[src/rtl/mb_bus_arbiter_if.sv]
// Master/bus side signals of the peripheral-bus arbiter, grouped for port use.
// slave is the arbiter's view; master is the view of whoever drives requests and answers the bus.
interface mb_bus_arbiter_if #(
    parameter int NUM_M = 4,
    parameter int AW    = 16,
    parameter int DW    = 32
);
    logic [NUM_M-1:0]    m_req;
    logic [NUM_M-1:0]    m_we;
    logic [NUM_M*AW-1:0] m_addr;
    logic [NUM_M*DW-1:0] m_wdata;
    logic [NUM_M-1:0]    m_ack;
    logic                m_err;
    logic [DW-1:0]       m_rdata;

    logic                bus_valid;
    logic                bus_we;
    logic [AW-1:0]       bus_addr;
    logic [DW-1:0]       bus_wdata;
    logic                bus_ready;
    logic [DW-1:0]       bus_rdata;

    modport slave (
        input  m_req, m_we, m_addr, m_wdata, bus_ready, bus_rdata,
        output m_ack, m_err, m_rdata, bus_valid, bus_we, bus_addr, bus_wdata
    );

    modport master (
        output m_req, m_we, m_addr, m_wdata, bus_ready, bus_rdata,
        input  m_ack, m_err, m_rdata, bus_valid, bus_we, bus_addr, bus_wdata
    );
endinterface

[src/rtl/mb_bus_arbiter.sv]
// Round-robin arbiter serialising NUM_M masters onto one bus port; >=3 cycles per transaction.
// bus_* held until bus_ready; a watchdog aborts after TIMEOUT stalled cycles with m_err.
module mb_bus_arbiter #(
    parameter int NUM_M   = 4,
    parameter int AW      = 16,
    parameter int DW      = 32,
    parameter int TIMEOUT = 64
) (
    input  logic               CLK,
    input  logic               RESET,
    mb_bus_arbiter_if.slave    bus_if,
    output logic [NUM_M-1:0]   grant,
    output logic               busy
);
    localparam int IW = (NUM_M > 1) ? $clog2(NUM_M) : 1;
    localparam int CW = (TIMEOUT > 1) ? $clog2(TIMEOUT) : 1;
    localparam logic [CW-1:0] CNT_LAST = (TIMEOUT > 0) ? CW'(TIMEOUT - 1) : '0;

    typedef enum logic [1:0] {IDLE, BUSY, ACK} state_t;

    state_t          state;
    logic [IW-1:0]   last;
    logic [IW-1:0]   owner;
    logic [CW-1:0]   cnt;
    logic            any_req;
    logic [IW-1:0]   pick_idx;
    int              idx;

    // Scan downward so the final overwrite is the nearest requester after last.
    always_comb begin
        any_req  = 1'b0;
        pick_idx = '0;
        idx      = 0;
        for (int k = NUM_M; k >= 1; k--) begin
            idx = int'(last) + k;
            if (idx >= NUM_M) begin
                idx = idx - NUM_M;
            end
            if (bus_if.m_req[idx]) begin
                any_req  = 1'b1;
                pick_idx = IW'(idx);
            end
        end
    end

    always_ff @(posedge CLK) begin
        if (RESET) begin
            state            <= IDLE;
            last             <= IW'(NUM_M - 1);
            owner            <= '0;
            cnt              <= '0;
            grant            <= '0;
            busy             <= 1'b0;
            bus_if.bus_valid <= 1'b0;
            bus_if.bus_we    <= 1'b0;
            bus_if.bus_addr  <= '0;
            bus_if.bus_wdata <= '0;
            bus_if.m_ack     <= '0;
            bus_if.m_err     <= 1'b0;
            bus_if.m_rdata   <= '0;
        end else begin
            case (state)
                IDLE: begin
                    bus_if.m_ack   <= '0;
                    bus_if.m_err   <= 1'b0;
                    bus_if.m_rdata <= '0;
                    if (any_req) begin
                        owner            <= pick_idx;
                        grant            <= NUM_M'(1) << pick_idx;
                        busy             <= 1'b1;
                        cnt              <= '0;
                        bus_if.bus_valid <= 1'b1;
                        bus_if.bus_we    <= bus_if.m_we[pick_idx];
                        bus_if.bus_addr  <= bus_if.m_addr[pick_idx*AW +: AW];
                        bus_if.bus_wdata <= bus_if.m_wdata[pick_idx*DW +: DW];
                        state            <= BUSY;
                    end
                end
                BUSY: begin
                    cnt <= cnt + 1'b1;
                    // Ready takes precedence over a watchdog expiry in the same cycle.
                    if (bus_if.bus_ready) begin
                        bus_if.bus_valid <= 1'b0;
                        bus_if.m_ack     <= NUM_M'(1) << owner;
                        bus_if.m_err     <= 1'b0;
                        bus_if.m_rdata   <= bus_if.bus_we ? '0 : bus_if.bus_rdata;
                        state            <= ACK;
                    end else if ((TIMEOUT != 0) && (cnt == CNT_LAST)) begin
                        bus_if.bus_valid <= 1'b0;
                        bus_if.m_ack     <= NUM_M'(1) << owner;
                        bus_if.m_err     <= 1'b1;
                        bus_if.m_rdata   <= '0;
                        state            <= ACK;
                    end
                end
                ACK: begin
                    bus_if.m_ack   <= '0;
                    bus_if.m_err   <= 1'b0;
                    bus_if.m_rdata <= '0;
                    last           <= owner;
                    grant          <= '0;
                    cnt            <= '0;
                    busy           <= 1'b0;
                    state          <= IDLE;
                end
                default: begin
                    state <= IDLE;
                end
            endcase
        end
    end
endmodule

[src/flat_wrapper.sv]
// flat-port wrapper written by rule: the top's interface ports become plain ports
module mb_bus_arbiter_flat 
#(
    parameter int NUM_M   = 4,
    parameter int AW      = 16,
    parameter int DW      = 32,
    parameter int TIMEOUT = 64
)
  (CLK, RESET, grant, busy, bus_if_m_req, bus_if_m_we, bus_if_m_addr, bus_if_m_wdata, bus_if_bus_ready, bus_if_bus_rdata, bus_if_m_ack, bus_if_m_err, bus_if_m_rdata, bus_if_bus_valid, bus_if_bus_we, bus_if_bus_addr, bus_if_bus_wdata);
  mb_bus_arbiter_if #(.NUM_M(NUM_M), .AW(AW), .DW(DW)) bus_if_i ();
  input  logic CLK;
  input  logic RESET;
  output logic [NUM_M-1:0] grant;
  output logic busy;
  input wire logic [$bits(bus_if_i.m_req)-1:0] bus_if_m_req;
  input wire logic [$bits(bus_if_i.m_we)-1:0] bus_if_m_we;
  input wire logic [$bits(bus_if_i.m_addr)-1:0] bus_if_m_addr;
  input wire logic [$bits(bus_if_i.m_wdata)-1:0] bus_if_m_wdata;
  input wire logic [$bits(bus_if_i.bus_ready)-1:0] bus_if_bus_ready;
  input wire logic [$bits(bus_if_i.bus_rdata)-1:0] bus_if_bus_rdata;
  output wire logic [$bits(bus_if_i.m_ack)-1:0] bus_if_m_ack;
  output wire logic [$bits(bus_if_i.m_err)-1:0] bus_if_m_err;
  output wire logic [$bits(bus_if_i.m_rdata)-1:0] bus_if_m_rdata;
  output wire logic [$bits(bus_if_i.bus_valid)-1:0] bus_if_bus_valid;
  output wire logic [$bits(bus_if_i.bus_we)-1:0] bus_if_bus_we;
  output wire logic [$bits(bus_if_i.bus_addr)-1:0] bus_if_bus_addr;
  output wire logic [$bits(bus_if_i.bus_wdata)-1:0] bus_if_bus_wdata;
  assign bus_if_i.m_req = bus_if_m_req;
  assign bus_if_i.m_we = bus_if_m_we;
  assign bus_if_i.m_addr = bus_if_m_addr;
  assign bus_if_i.m_wdata = bus_if_m_wdata;
  assign bus_if_i.bus_ready = bus_if_bus_ready;
  assign bus_if_i.bus_rdata = bus_if_bus_rdata;
  assign bus_if_m_ack = bus_if_i.m_ack;
  assign bus_if_m_err = bus_if_i.m_err;
  assign bus_if_m_rdata = bus_if_i.m_rdata;
  assign bus_if_bus_valid = bus_if_i.bus_valid;
  assign bus_if_bus_we = bus_if_i.bus_we;
  assign bus_if_bus_addr = bus_if_i.bus_addr;
  assign bus_if_bus_wdata = bus_if_i.bus_wdata;
  mb_bus_arbiter #(.NUM_M(NUM_M), .AW(AW), .DW(DW), .TIMEOUT(TIMEOUT)) u_core (.CLK(CLK), .RESET(RESET), .bus_if(bus_if_i), .grant(grant), .busy(busy));
endmodule
[config.mk]
export PLATFORM = ihp-sg13g2
export DESIGN_NAME = mb_bus_arbiter_flat
export DESIGN_NICKNAME = d
export VERILOG_FILES = /design/src/rtl/mb_bus_arbiter_if.sv /design/src/rtl/mb_bus_arbiter.sv /design/src/flat_wrapper.sv
export SDC_FILE = /design/constraint.sdc
export NUM_CORES = 1
export LEC_CHECK = 0
export BUFFER_PORTS_ARGS = -buffer_cell sg13g2_buf_2
export CORE_MARGIN = 25
export CORE_UTILIZATION = 50
export DETAILED_ROUTE_END_ITERATION = 6
export PLACE_DENSITY = 0.8
export SYNTH_ARGS = -nofsm -noshare
export SYNTH_HDL_FRONTEND = slang
export SYNTH_SLANG_ARGS = --single-unit
[constraint.sdc]
create_clock -name CLK -period 1.54 [get_ports CLK]
set_input_delay 0.308 -clock CLK [delete_from_list [all_inputs] [get_ports CLK]]
set_output_delay 0.308 -clock CLK [all_outputs]
set_load 0.05 [all_outputs]
==> results.txt, run 1 <==
Gpl congestion - 0.624
Slew @ Worst Pin - 382 ps
Critical Path End Type - flip-flop
Reg-to-Reg Start - u_core.last[1]
Clk_skew - 7.38 ps
Vias per inst - 5.64
PortBufs - 326
CTS Buf Count - 17
Final nets - 1486
# H-tree levels - 4
RSZ-0062 raised after global routing - false
Largest cells by area after synthesis - dfrbpq_1, a21o_1, o21ai_1, a21oi_1, mux2_1
R2R Setup Slk - 100 ps
F_max - 695 MHz
Gr usage total - 0.112
Clock Pin Slew Worst Setup and Hold Paths - 30 ps
Fin area - 16800 µm²
Syn. warnings - 1
Initial core utilization - 0.515
Hold path depth - 2
CTS Hold Buffers Added - 0
Area of the core - 23400 µm²
Initial antenna violation count - 0
Flops & latches, synth - 104
Pwr dens - 483 nW/µm²
Synth area leader - dfrbpq_1
CTS tree - done
Max cap viols - 0
Slew headroom - 0.848
1st-pass router iterations - 5
Max incr delay on CP - 230 ps
Detail Route Antenna Nets - 0
Synth Cell Area - 12000 µm²
Sequential share of the synthesized area - 0.423
Worst setup SP type - flip-flop
Critical path arrival - 1620 ps
Grt ovf - 0
Placed insts - 1232
CTS sink cnt - 104
Min cycle time layout - 1440 ps
Ant diodes - 0
Detailed placer's ending HPWL - 30600 µm
Leak - 530 nW
Syn Area/Cell - 15.8 µm²
Die X - 205 µm
Final Max Tran Viols - 0
Worst IR Drop VDD - 16.6 mV
Setup Viol. Count Final - 0
Drt total wl - 36400 µm
Area Growth Syn to Fin - 39.4%
Drt initial violations - 500
Netlist cell types - 31
Hold crit path type - input port to flip-flop
Worst hold path endpoint - u_core.owner[1]
Placed inst area - 16000 µm²
Non-Filler Instances - 1257
Routed length per instance - 28.9 µm
First-pass GRT wire length - 53100 µm
Number of cells on the worst reg-to-reg path - 8
Kind of critical path - flip-flop to flip-flop
Synth cell count leaders - o21ai_1, a21oi_1, dfrbpq_1
Largest net degree at the start of global routing - 17
HP Start - RESET
Tapcell count - 0
Synth Flop Type - dfrbpq_1
Failing checks - max-fanout violations
Crit-path max FO - 8
Critical path, cell by cell - buf_1 > a21o_1 > a221oi_1 > buf_2 > buf_1 > a21oi_1 > a21oi_1 > a21o_1
Residual DRC - 0
Max clock buf depth - 2
Worst-Skew Late Latency - 300 ps
Mapped Cells - 761
Die ar. - 42100 µm²
# IOs - 327
Worst EP required - 1720 ps
Hold slack - 209 ps
Detailed-route via count - 7087
Standard-cell rows - 40
Clock Tree Root - buf_8
Slowest-stage cell, CP - dfrbpq_1
Count leader, synth - o21ai_1
Die H - 205 µm
Max-fanout violation count - 1
Vias in the first global route - 7399
Layout cell share with drive strength beyond 1 - 0.305
Hold Violations, Final - 0
Status - complete, but fails checks
Period utilization - 0.934
Synth top area share - 0.423
Capturing point of the worst reg2reg path - u_core.bus_if.bus_wdata[14]
sequential cells by signal, summed over array words and instances (netlist names):
name,flops
u_core.cnt,6
u_core.bus_if.m_rdata,32
u_core.bus_if.bus_wdata,32
u_core.bus_if.bus_valid,1
u_core.owner,2
u_core.bus_if.m_err,1
u_core.last,2
u_core.bus_if.bus_we,1
u_core.bus_if.m_ack,4
u_core.grant,4
u_core.busy,1
u_core.state,2
u_core.bus_if.bus_addr,16
cell type report:
type | instances | area (µm²)
Clock buffer | 17 | 749
Multi-Input combinational cell | 561 | 5930
Inverter | 20 | 109
Tie cell | 104 | 755
Clock inverter | 8 | 43.5
Sequential cell | 104 | 5090
Timing Repair Buffer | 443 | 4120
Fill cell | 1123 | 6580
metal layers:
metal	wire [µm]	global-route usage	vias up	part of all wire
Metal3	16400	0.179	175	0.45
Metal2	18900	0.277	3217	0.52
Metal1	-	-	3691	-
Metal4	1030	0.00335	4	0.028
Metal5	17	0	-	0.00047
logic make-up after synthesis:
group                  Yosys count  share of synthesized area
AOI/OAI and AO/OA              347                      0.303
and+or+nand+nor                174                      0.128
DFF                            104                      0.423
buffers and inverters           95                     0.0847
muxes                           40                     0.0603
other                            1                   0.000603
how the worst max path moves through the flow:
stage,start,endpoint,slack (ps),depth (start not counted)
final,u_core.last[1],u_core.bus_if.bus_wdata[14],100,8
after global routing,u_core.last[1],u_core.bus_if.bus_wdata[11],20,8
after CTS,u_core.last[1],u_core.bus_if.bus_wdata[9],120,7
after detailed placement,bus_if_m_req[0],u_core.bus_if.bus_wdata[9],-10,8
after global placement,bus_if_m_req[0],u_core.bus_if.bus_wdata[9],20,8
after floorplan,bus_if_m_req[0],u_core.bus_if.bus_addr[0],160,8
worst max-delay path, delay by kind of cell (launching register included):
family                 cells  cell delay, ps
AO/OA/AOI/OAI              5             580
buffers and inverters      3             510
flip-flops                 1             230
report_power, final:
part / switching, mW / internal (mW) / total [mW]
Sequential: 0.0892 / 3.95 / 4.04
Clock: 0.822 / 1.57 / 2.39
Combinational: 1.01 / 0.671 / 1.68
timing repair:
| item | 4_1_cts | 5_1_grt |
|---|---|---|
| setup buffers | 0 | 0 |
| setup endpoints to repair | 0 | 1 |
| gates resized for setup | 0 | 1 |
layout by cell type, fill, tap and decap left out, types with 12 or more instances in the layout:
| cell | instances |
|---|---|
| buf_2 | 340 |
| o21ai_1 | 115 |
| a21oi_1 | 107 |
| dfrbpq_1 | 104 |
| tiehi | 104 |
| a21o_1 | 86 |
| buf_1 | 82 |
| nor2_1 | 53 |
| and2_1 | 41 |
| mux2_1 | 40 |
| a221oi_1 | 32 |
| inv_1 | 28 |
| nand2_1 | 23 |
| buf_16 | 17 |
| nor2b_1 | 16 |
| and3_1 | 12 |
| buf_8 | 12 |
metrics by stage:
stage / power (mW) / setup WS, ps / utilization / TNS [ps]
2_1_floorplan: 5.13 / 158 / - / 0
3_3_place_gp: 5.71 / 17.2 / 0.684 / 0
3_5_place_dp: 5.73 / -14.2 / 0.684 / -18.6
4_1_cts: 8.13 / 122 / 0.718 / 0
5_1_grt: 8.37 / 17.5 / 0.719 / 0
6_report: 8.11 / 101 / 0.719 / 0
Power figures use the tool's default switching activity.
==> run 2, diff against run 1 <==
--- a/config.mk
+++ b/config.mk
@@ -6,10 +6,10 @@
 export NUM_CORES = 1
 export LEC_CHECK = 0
 export BUFFER_PORTS_ARGS = -buffer_cell sg13g2_buf_2
-export CORE_MARGIN = 25
 export CORE_UTILIZATION = 50
 export DETAILED_ROUTE_END_ITERATION = 6
 export PLACE_DENSITY = 0.8
+export SETUP_SLACK_MARGIN = 0.3
 export SYNTH_ARGS = -nofsm -noshare
 export SYNTH_HDL_FRONTEND = slang
 export SYNTH_SLANG_ARGS = --single-unit
==> results.txt, run 2 (synthesis results as in run 1) <==
Multi-input gate area - 5950 µm² (was 5930 µm²)
Metal3 WL - 14800 µm (was 16400 µm)
Clock Tree Root - buf_8 (unchanged)
Slew headroom - 0.875 (was 0.848)
WL Metal4 - 1240 µm (was 1030 µm)
# fillers - 1116 (was 1123)
Commonest non-fill, non-tap cell in the layout - buf_2 (unchanged)
First-pass GRT wire length - 51000 µm (was 53100 µm)
Slew @ Worst Pin - 313 ps (was 382 ps)
Post-route setup slack - 250 ps (was 101 ps)
Clk_skew - 7.39 ps (was 7.38 ps)
Regs by FF count - u_core.bus_if.bus_wdata x32, u_core.bus_if.m_rdata x32, u_core.bus_if.bus_addr x16 (unchanged)
Critical path arrival - 1470 ps (was 1620 ps)
Period utilization - 0.838 (was 0.934)
Clock Pin Slew Worst Setup and Hold Paths - 30 ps (about the same)
Area of the core - 23400 µm² (unchanged)
Initial core utilization - 0.515 (unchanged)
Max clock buf depth - 2 (unchanged)
Failing checks - max-fanout violations (unchanged)
Kind of critical path - flip-flop to flip-flop (unchanged)
Hold Violations, Final - 0 (unchanged)
Power Total - 8.16 mW (was 8.11 mW)
Standard-cell rows - 40 (unchanged)
Largest net degree at the start of global routing - 17 (unchanged)
# IOs - 327 (unchanged)
Dpl ws - -13.1 ps (was -14.2 ps)
Max incr delay on CP - 220 ps (was 230 ps)
Status - complete, but fails checks (unchanged)
Gpl congestion - 0.629 (was 0.624)
PortBufs - 326 (unchanged)
Max-fanout violation count - 1 (unchanged)
Hold crit path type - input port to flip-flop (unchanged)
Critical Path End Type - flip-flop (unchanged)
Worst-Skew Late Latency - 300 ps (about the same)
# H-tree levels - 4 (unchanged)
F_max - 775 MHz (was 695 MHz)
Fin area - 17100 µm² (was 16800 µm²)
Final Max Tran Viols - 0 (unchanged)
CTS tree - done (unchanged)
Placed inst area - 16000 µm² (about the same)
Final nets - 1496 (was 1486)
Storage cell area - 5100 µm² (was 5090 µm²)
Layout cell share with drive strength beyond 1 - 0.332 (was 0.305)
Detail Route Antenna Nets - 0 (unchanged)
Initial antenna violation count - 0 (unchanged)
Crit-path max FO - 8 (unchanged)
Grt ovf - 0 (unchanged)
Drt initial violations - 493 (was 500)
DRT Metal2 WL - 18300 µm (was 18900 µm)
CTS Buf Count - 17 (unchanged)
Die H - 190 µm (was 205 µm)
Residual DRC - 0 (unchanged)
Slowest-stage cell, CP - dfrbpq_2 (was dfrbpq_1)
Setup Viol. Count Final - 0 (unchanged)
Vias in the first global route - 7319 (was 7399)
Drt total wl - 34300 µm (was 36400 µm)
Detailed-route via count - 7110 (was 7087)
Routed length per instance - 27.1 µm (was 28.9 µm)
Pwr dens - 477 nW/µm² (was 483 nW/µm²)
Worst IR Drop VDD - 8.95 mV (was 16.6 mV)
Min cycle time layout - 1290 ps (was 1440 ps)
Gr usage total - 0.123 (was 0.112)
Non-Filler Instances - 1267 (was 1257)
Worst setup SP type - flip-flop (unchanged)
RSZ-0062 raised after global routing - true (was false)
CTS sink cnt - 104 (unchanged)
Max cap viols - 0 (unchanged)
Vias per inst - 5.61 (was 5.64)
Commonest non-fill, non-tap cells in the layout - buf_2, o21ai_1, a21oi_1 (unchanged)
Ant diodes - 0 (unchanged)
Critical path, cell by cell - nand2_2 > a21o_1 > a221oi_1 > buf_2 > buf_16 > buf_16 > mux2_1 > a21o_1 (was buf_1 > a21o_1 > a221oi_1 > buf_2 > buf_1 > a21oi_1 > a21oi_1 > a21o_1)
1st-pass router iterations - 5 (unchanged)
Tapcell count - 0 (unchanged)
Detailed placer's ending HPWL - 28100 µm (was 30600 µm)
Leak - 516 nW (was 530 nW)
Area Growth Syn to Fin - 42.2% (was 39.4%)
Post-layout util - 0.733 (was 0.719)
Die ar. - 36200 µm² (was 42100 µm²)
Placed insts - 1231 (was 1232)
Die X - 190 µm (was 205 µm)
Worst EP required - 1720 ps (about the same)
[run 2: changes by cell type in the layout (fill, tap and decap cells not counted), sizes merged]
cell / change
buf: +10
[run 2: path summary, 6_finish.rpt]
kind                           from                         end  slack, ps  cells past startpoint
max                  u_core.last[1]  u_core.bus_if.bus_wdata[4]        250                      8
min                           RESET               u_core.cnt[5]        160                      2
max reg2reg          u_core.last[1]  u_core.bus_if.bus_wdata[4]        250                      8
min reg2reg  u_core.bus_if.m_ack[3]      u_core.bus_if.m_ack[3]        290                      2
[run 2: repair_timing]
item	CTS	global route
pin swaps	3	6
hold buffers	0	0
gates resized for setup	12	34
endpoints found under the setup margin	68	80
setup buffers	8	3
[run 2: layout make-up]
class                           count  share of cell area
Clock buffer                       17              0.0438
Sequential cell                   104               0.298
Clock inverter                      8             0.00254
Tie cell                          104              0.0441
Timing Repair Buffer              453               0.258
Multi-Input combinational cell    561               0.347
Inverter                           20             0.00636
[run 2: stage by stage]
step	setup TNS, ps	hold slack [ps]
after floorplan	0	314
after global placement	0	284
after detailed placement	-77.4	289
after CTS	0	138
after global routing	0	137
final	0	156
[run 2: worst max-delay path, delay by kind of cell (launching register included)]
kind	cells	cell delay (ps)
AOI/OAI and AO/OA	3	370
buffers and inverters	3	330
DFF	1	220
muxes	1	170
and+or+nand+nor	1	70
[run 2: power breakdown]
part / internal (mW) / switching, mW / total, mW
clock: 1.57 / 0.820 / 2.39
sequential: 3.95 / 0.0931 / 4.05
combinational: 0.724 / 1.00 / 1.73
total: 6.25 / 1.92 / 8.16
[run 2: routing by layer]
metal | vias up | GRT usage | part of all wire
Metal1 | 3713 | - | -
Metal2 | 3199 | 0.313 | 0.53
Metal3 | 198 | 0.190 | 0.43
Metal4 | 0 | 0.000739 | 0.036
Metal5 | - | 0 | 0
==> run 3, diff against run 2 <==
==> constraint.sdc (replaced) <==
create_clock -name CLK -period 1.3 [get_ports CLK]
set_input_delay 0.26 -clock CLK [delete_from_list [all_inputs] [get_ports CLK]]
set_output_delay 0.26 -clock CLK [all_outputs]
set_load 0.05 [all_outputs]
==> results.txt, run 3 (synthesis results as in run 1) <==
Initial antenna violation count - 0 (unchanged)
Slowest-stage cell, CP - dfrbpq_2 (unchanged)
Most used cell, CP - a21o_1
RSZ-0062 raised after global routing - true (unchanged)
Worst setup SP type - flip-flop (unchanged)
PortBufs - 326 (unchanged)
Combinational power share - 0.227 (was 0.211)
Storage cell area - 5110 µm² (was 5100 µm²)
Die X - 190 µm (unchanged)
Largest net degree at the start of global routing - 17 (unchanged)
Regs by FF count - u_core.bus_if.bus_wdata x32, u_core.bus_if.m_rdata x32, u_core.bus_if.bus_addr x16 (unchanged)
Sequential share of power - 0.486 (was 0.496)
Final Max Tran Viols - 0 (unchanged)
Die H - 190 µm (unchanged)
Clock Tree Root - buf_8 (unchanged)
Max clock buf depth - 2 (unchanged)
Metal3 WL - 15100 µm (was 14800 µm)
Max incr delay on CP - 210 ps (was 220 ps)
Hold crit path type - input port to flip-flop (unchanged)
Min cycle time layout - 1270 ps (was 1290 ps)
Failing checks - max-fanout violations (unchanged)
# H-tree levels - 4 (unchanged)
Power Total - 9.87 mW (was 8.16 mW)
HP Start - RESET (unchanged)
Crit path from - u_core.last[1] (unchanged)
Hold slack - 109 ps (was 156 ps)
Initial core utilization - 0.515 (unchanged)
Clock Pin Slew Worst Setup and Hold Paths - 30 ps (about the same)
WL Metal4 - 1230 µm (was 1240 µm)
DRT Metal2 WL - 19600 µm (was 18300 µm)
Detailed-route via count - 7471 (was 7110)
Multi-input gate area - 6000 µm² (was 5950 µm²)
Worst IR Drop VDD - 11.4 mV (was 8.95 mV)
Gpl congestion - 0.630 (was 0.629)
CTS sink cnt - 104 (unchanged)
CTS Buf Count - 17 (unchanged)
1st-pass router iterations - 5 (unchanged)
Period utilization - 0.974 (was 0.838)
Hold Violations, Final - 0 (unchanged)
Internal power - 7.55 mW (was 6.25 mW)
Worst-Skew Late Latency - 300 ps (about the same)
Post-layout util - 0.775 (was 0.733)
Gr usage total - 0.127 (was 0.123)
CTS Hold Buffers Added - 0 (unchanged)
Max-fanout violation count - 1 (unchanged)
Max cap viols - 0 (unchanged)
Status - complete, but fails checks (unchanged)
Drt total wl - 36000 µm (was 34300 µm)
# IOs - 327 (unchanged)
Standard-cell rows - 40 (unchanged)
Commonest non-fill, non-tap cells in the layout - buf_2, o21ai_1, tiehi (was buf_2, o21ai_1, a21oi_1)
Critical path arrival - 1450 ps (was 1470 ps)
Slew @ Worst Pin - 199 ps (was 313 ps)
Area of the core - 23400 µm² (unchanged)
Kind of critical path - flip-flop to flip-flop (unchanged)
Slew headroom - 0.920 (was 0.875)
Critical Path End Type - flip-flop (unchanged)
Critical path, cell by cell - nand2_2 > a21o_1 > a221oi_1 > buf_2 > buf_16 > buf_1 > mux2_1 > a21o_1 (was nand2_2 > a21o_1 > a221oi_1 > buf_2 > buf_16 > buf_16 > mux2_1 > a21o_1)
Routed length per instance - 27.7 µm (was 27.1 µm)
Detailed placer's ending HPWL - 28300 µm (was 28100 µm)
Vias in the first global route - 7395 (was 7319)
Die ar. - 36200 µm² (unchanged)
Area Growth Syn to Fin - 50.4% (was 42.2%)
Grt ovf - 0 (unchanged)
Reg-to-Reg Start - u_core.last[1] (unchanged)
# fillers - 1017 (was 1116)
Detail Route Antenna Nets - 0 (unchanged)
Leak - 489 nW (was 516 nW)
First-pass GRT wire length - 52500 µm (was 51000 µm)
Residual DRC - 0 (unchanged)
Crit-path max FO - 8 (unchanged)
Final nets - 1531 (was 1496)
Tapcell count - 0 (unchanged)
CTS tree - done (unchanged)
F_max - 790 MHz (was 775 MHz)
Clock power frac - 0.287 (was 0.293)
Setup Viol. Count Final - 0 (unchanged)
Drt initial violations - 493 (unchanged)
Pwr dens - 545 nW/µm² (was 477 nW/µm²)
Vias per inst - 5.74 (was 5.61)
Psw - 2.31 mW (was 1.92 mW)
Ant diodes - 0 (unchanged)
Commonest non-fill, non-tap cell in the layout - buf_2 (unchanged)
Clk_skew - 7.77 ps (was 7.39 ps)
Layout cell share with drive strength beyond 1 - 0.367 (was 0.332)
Worst EP required - 1480 ps (was 1720 ps)
Sw frac - 0.235 (about the same)
run 3: final cells by class:
cell class / count / area share
multi-input combinational: 561 / 0.331
timing repair buffer: 488 / 0.295
sequential: 104 / 0.282
tie: 104 / 0.0417
clock buffer: 17 / 0.0414
inverter: 20 / 0.00611
clock inverter: 8 / 0.00240
run 3: path summary, 6_finish.rpt:
| path | to | slack (ps) | cells after the start |
|---|---|---|---|
| hold / removal | u_core.cnt[5] | 110 | 2 |
| setup / recovery | u_core.bus_if.bus_addr[4] | 30 | 8 |
| hold reg to reg | u_core.bus_if.m_ack[3] | 300 | 2 |
| setup reg to reg | u_core.bus_if.bus_addr[4] | 30 | 8 |
run 3: metrics by stage:
step	setup WS, ps	instance area [µm²]	setup TNS (ps)	cells
6_report	33.5	18100	0	1302
5_1_grt	-52.1	18100	-1300	1302
4_1_cts	20.9	17800	0	1299
3_5_place_dp	-237	16500	-8690	1251
3_3_place_gp	-211	16500	-7570	1251
2_1_floorplan	30.4	13000	0	864
run 3: layer usage:
layer / vias up / global-route usage / part of all wire
Metal5: - / 0 / 0.00033
Metal4: 2 / 0.000739 / 0.034
Metal1: 3789 / - / -
Metal2: 3459 / 0.329 / 0.55
Metal3: 221 / 0.193 / 0.42
run 3: worst max-delay path, delay by kind of cell (launching register included):
kind,cells,cell delay [ps]
flops,1,210
mux,1,160
compound gates,3,370
buf+inv,3,330
simple gates,1,50
run 3: power by group through the flow:
stage	clock network, mW	registers (mW)	logic, mW
floorplan	0	5.24	0.899
global placement	0	4.81	2.02
detailed placement	0	4.82	2.04
CTS	2.86	4.79	2.16
global route	2.98	4.81	2.38
finish	2.83	4.79	2.24
run 3: what timing repair did:
item | 4_1_cts | 5_1_grt
setup buffers | 23 | 3
endpoints found under the hold margin | 0 | 0
endpoints found under the setup margin | 101 | 103
gates resized for setup | 65 | 35
pin swaps | 36 | 30
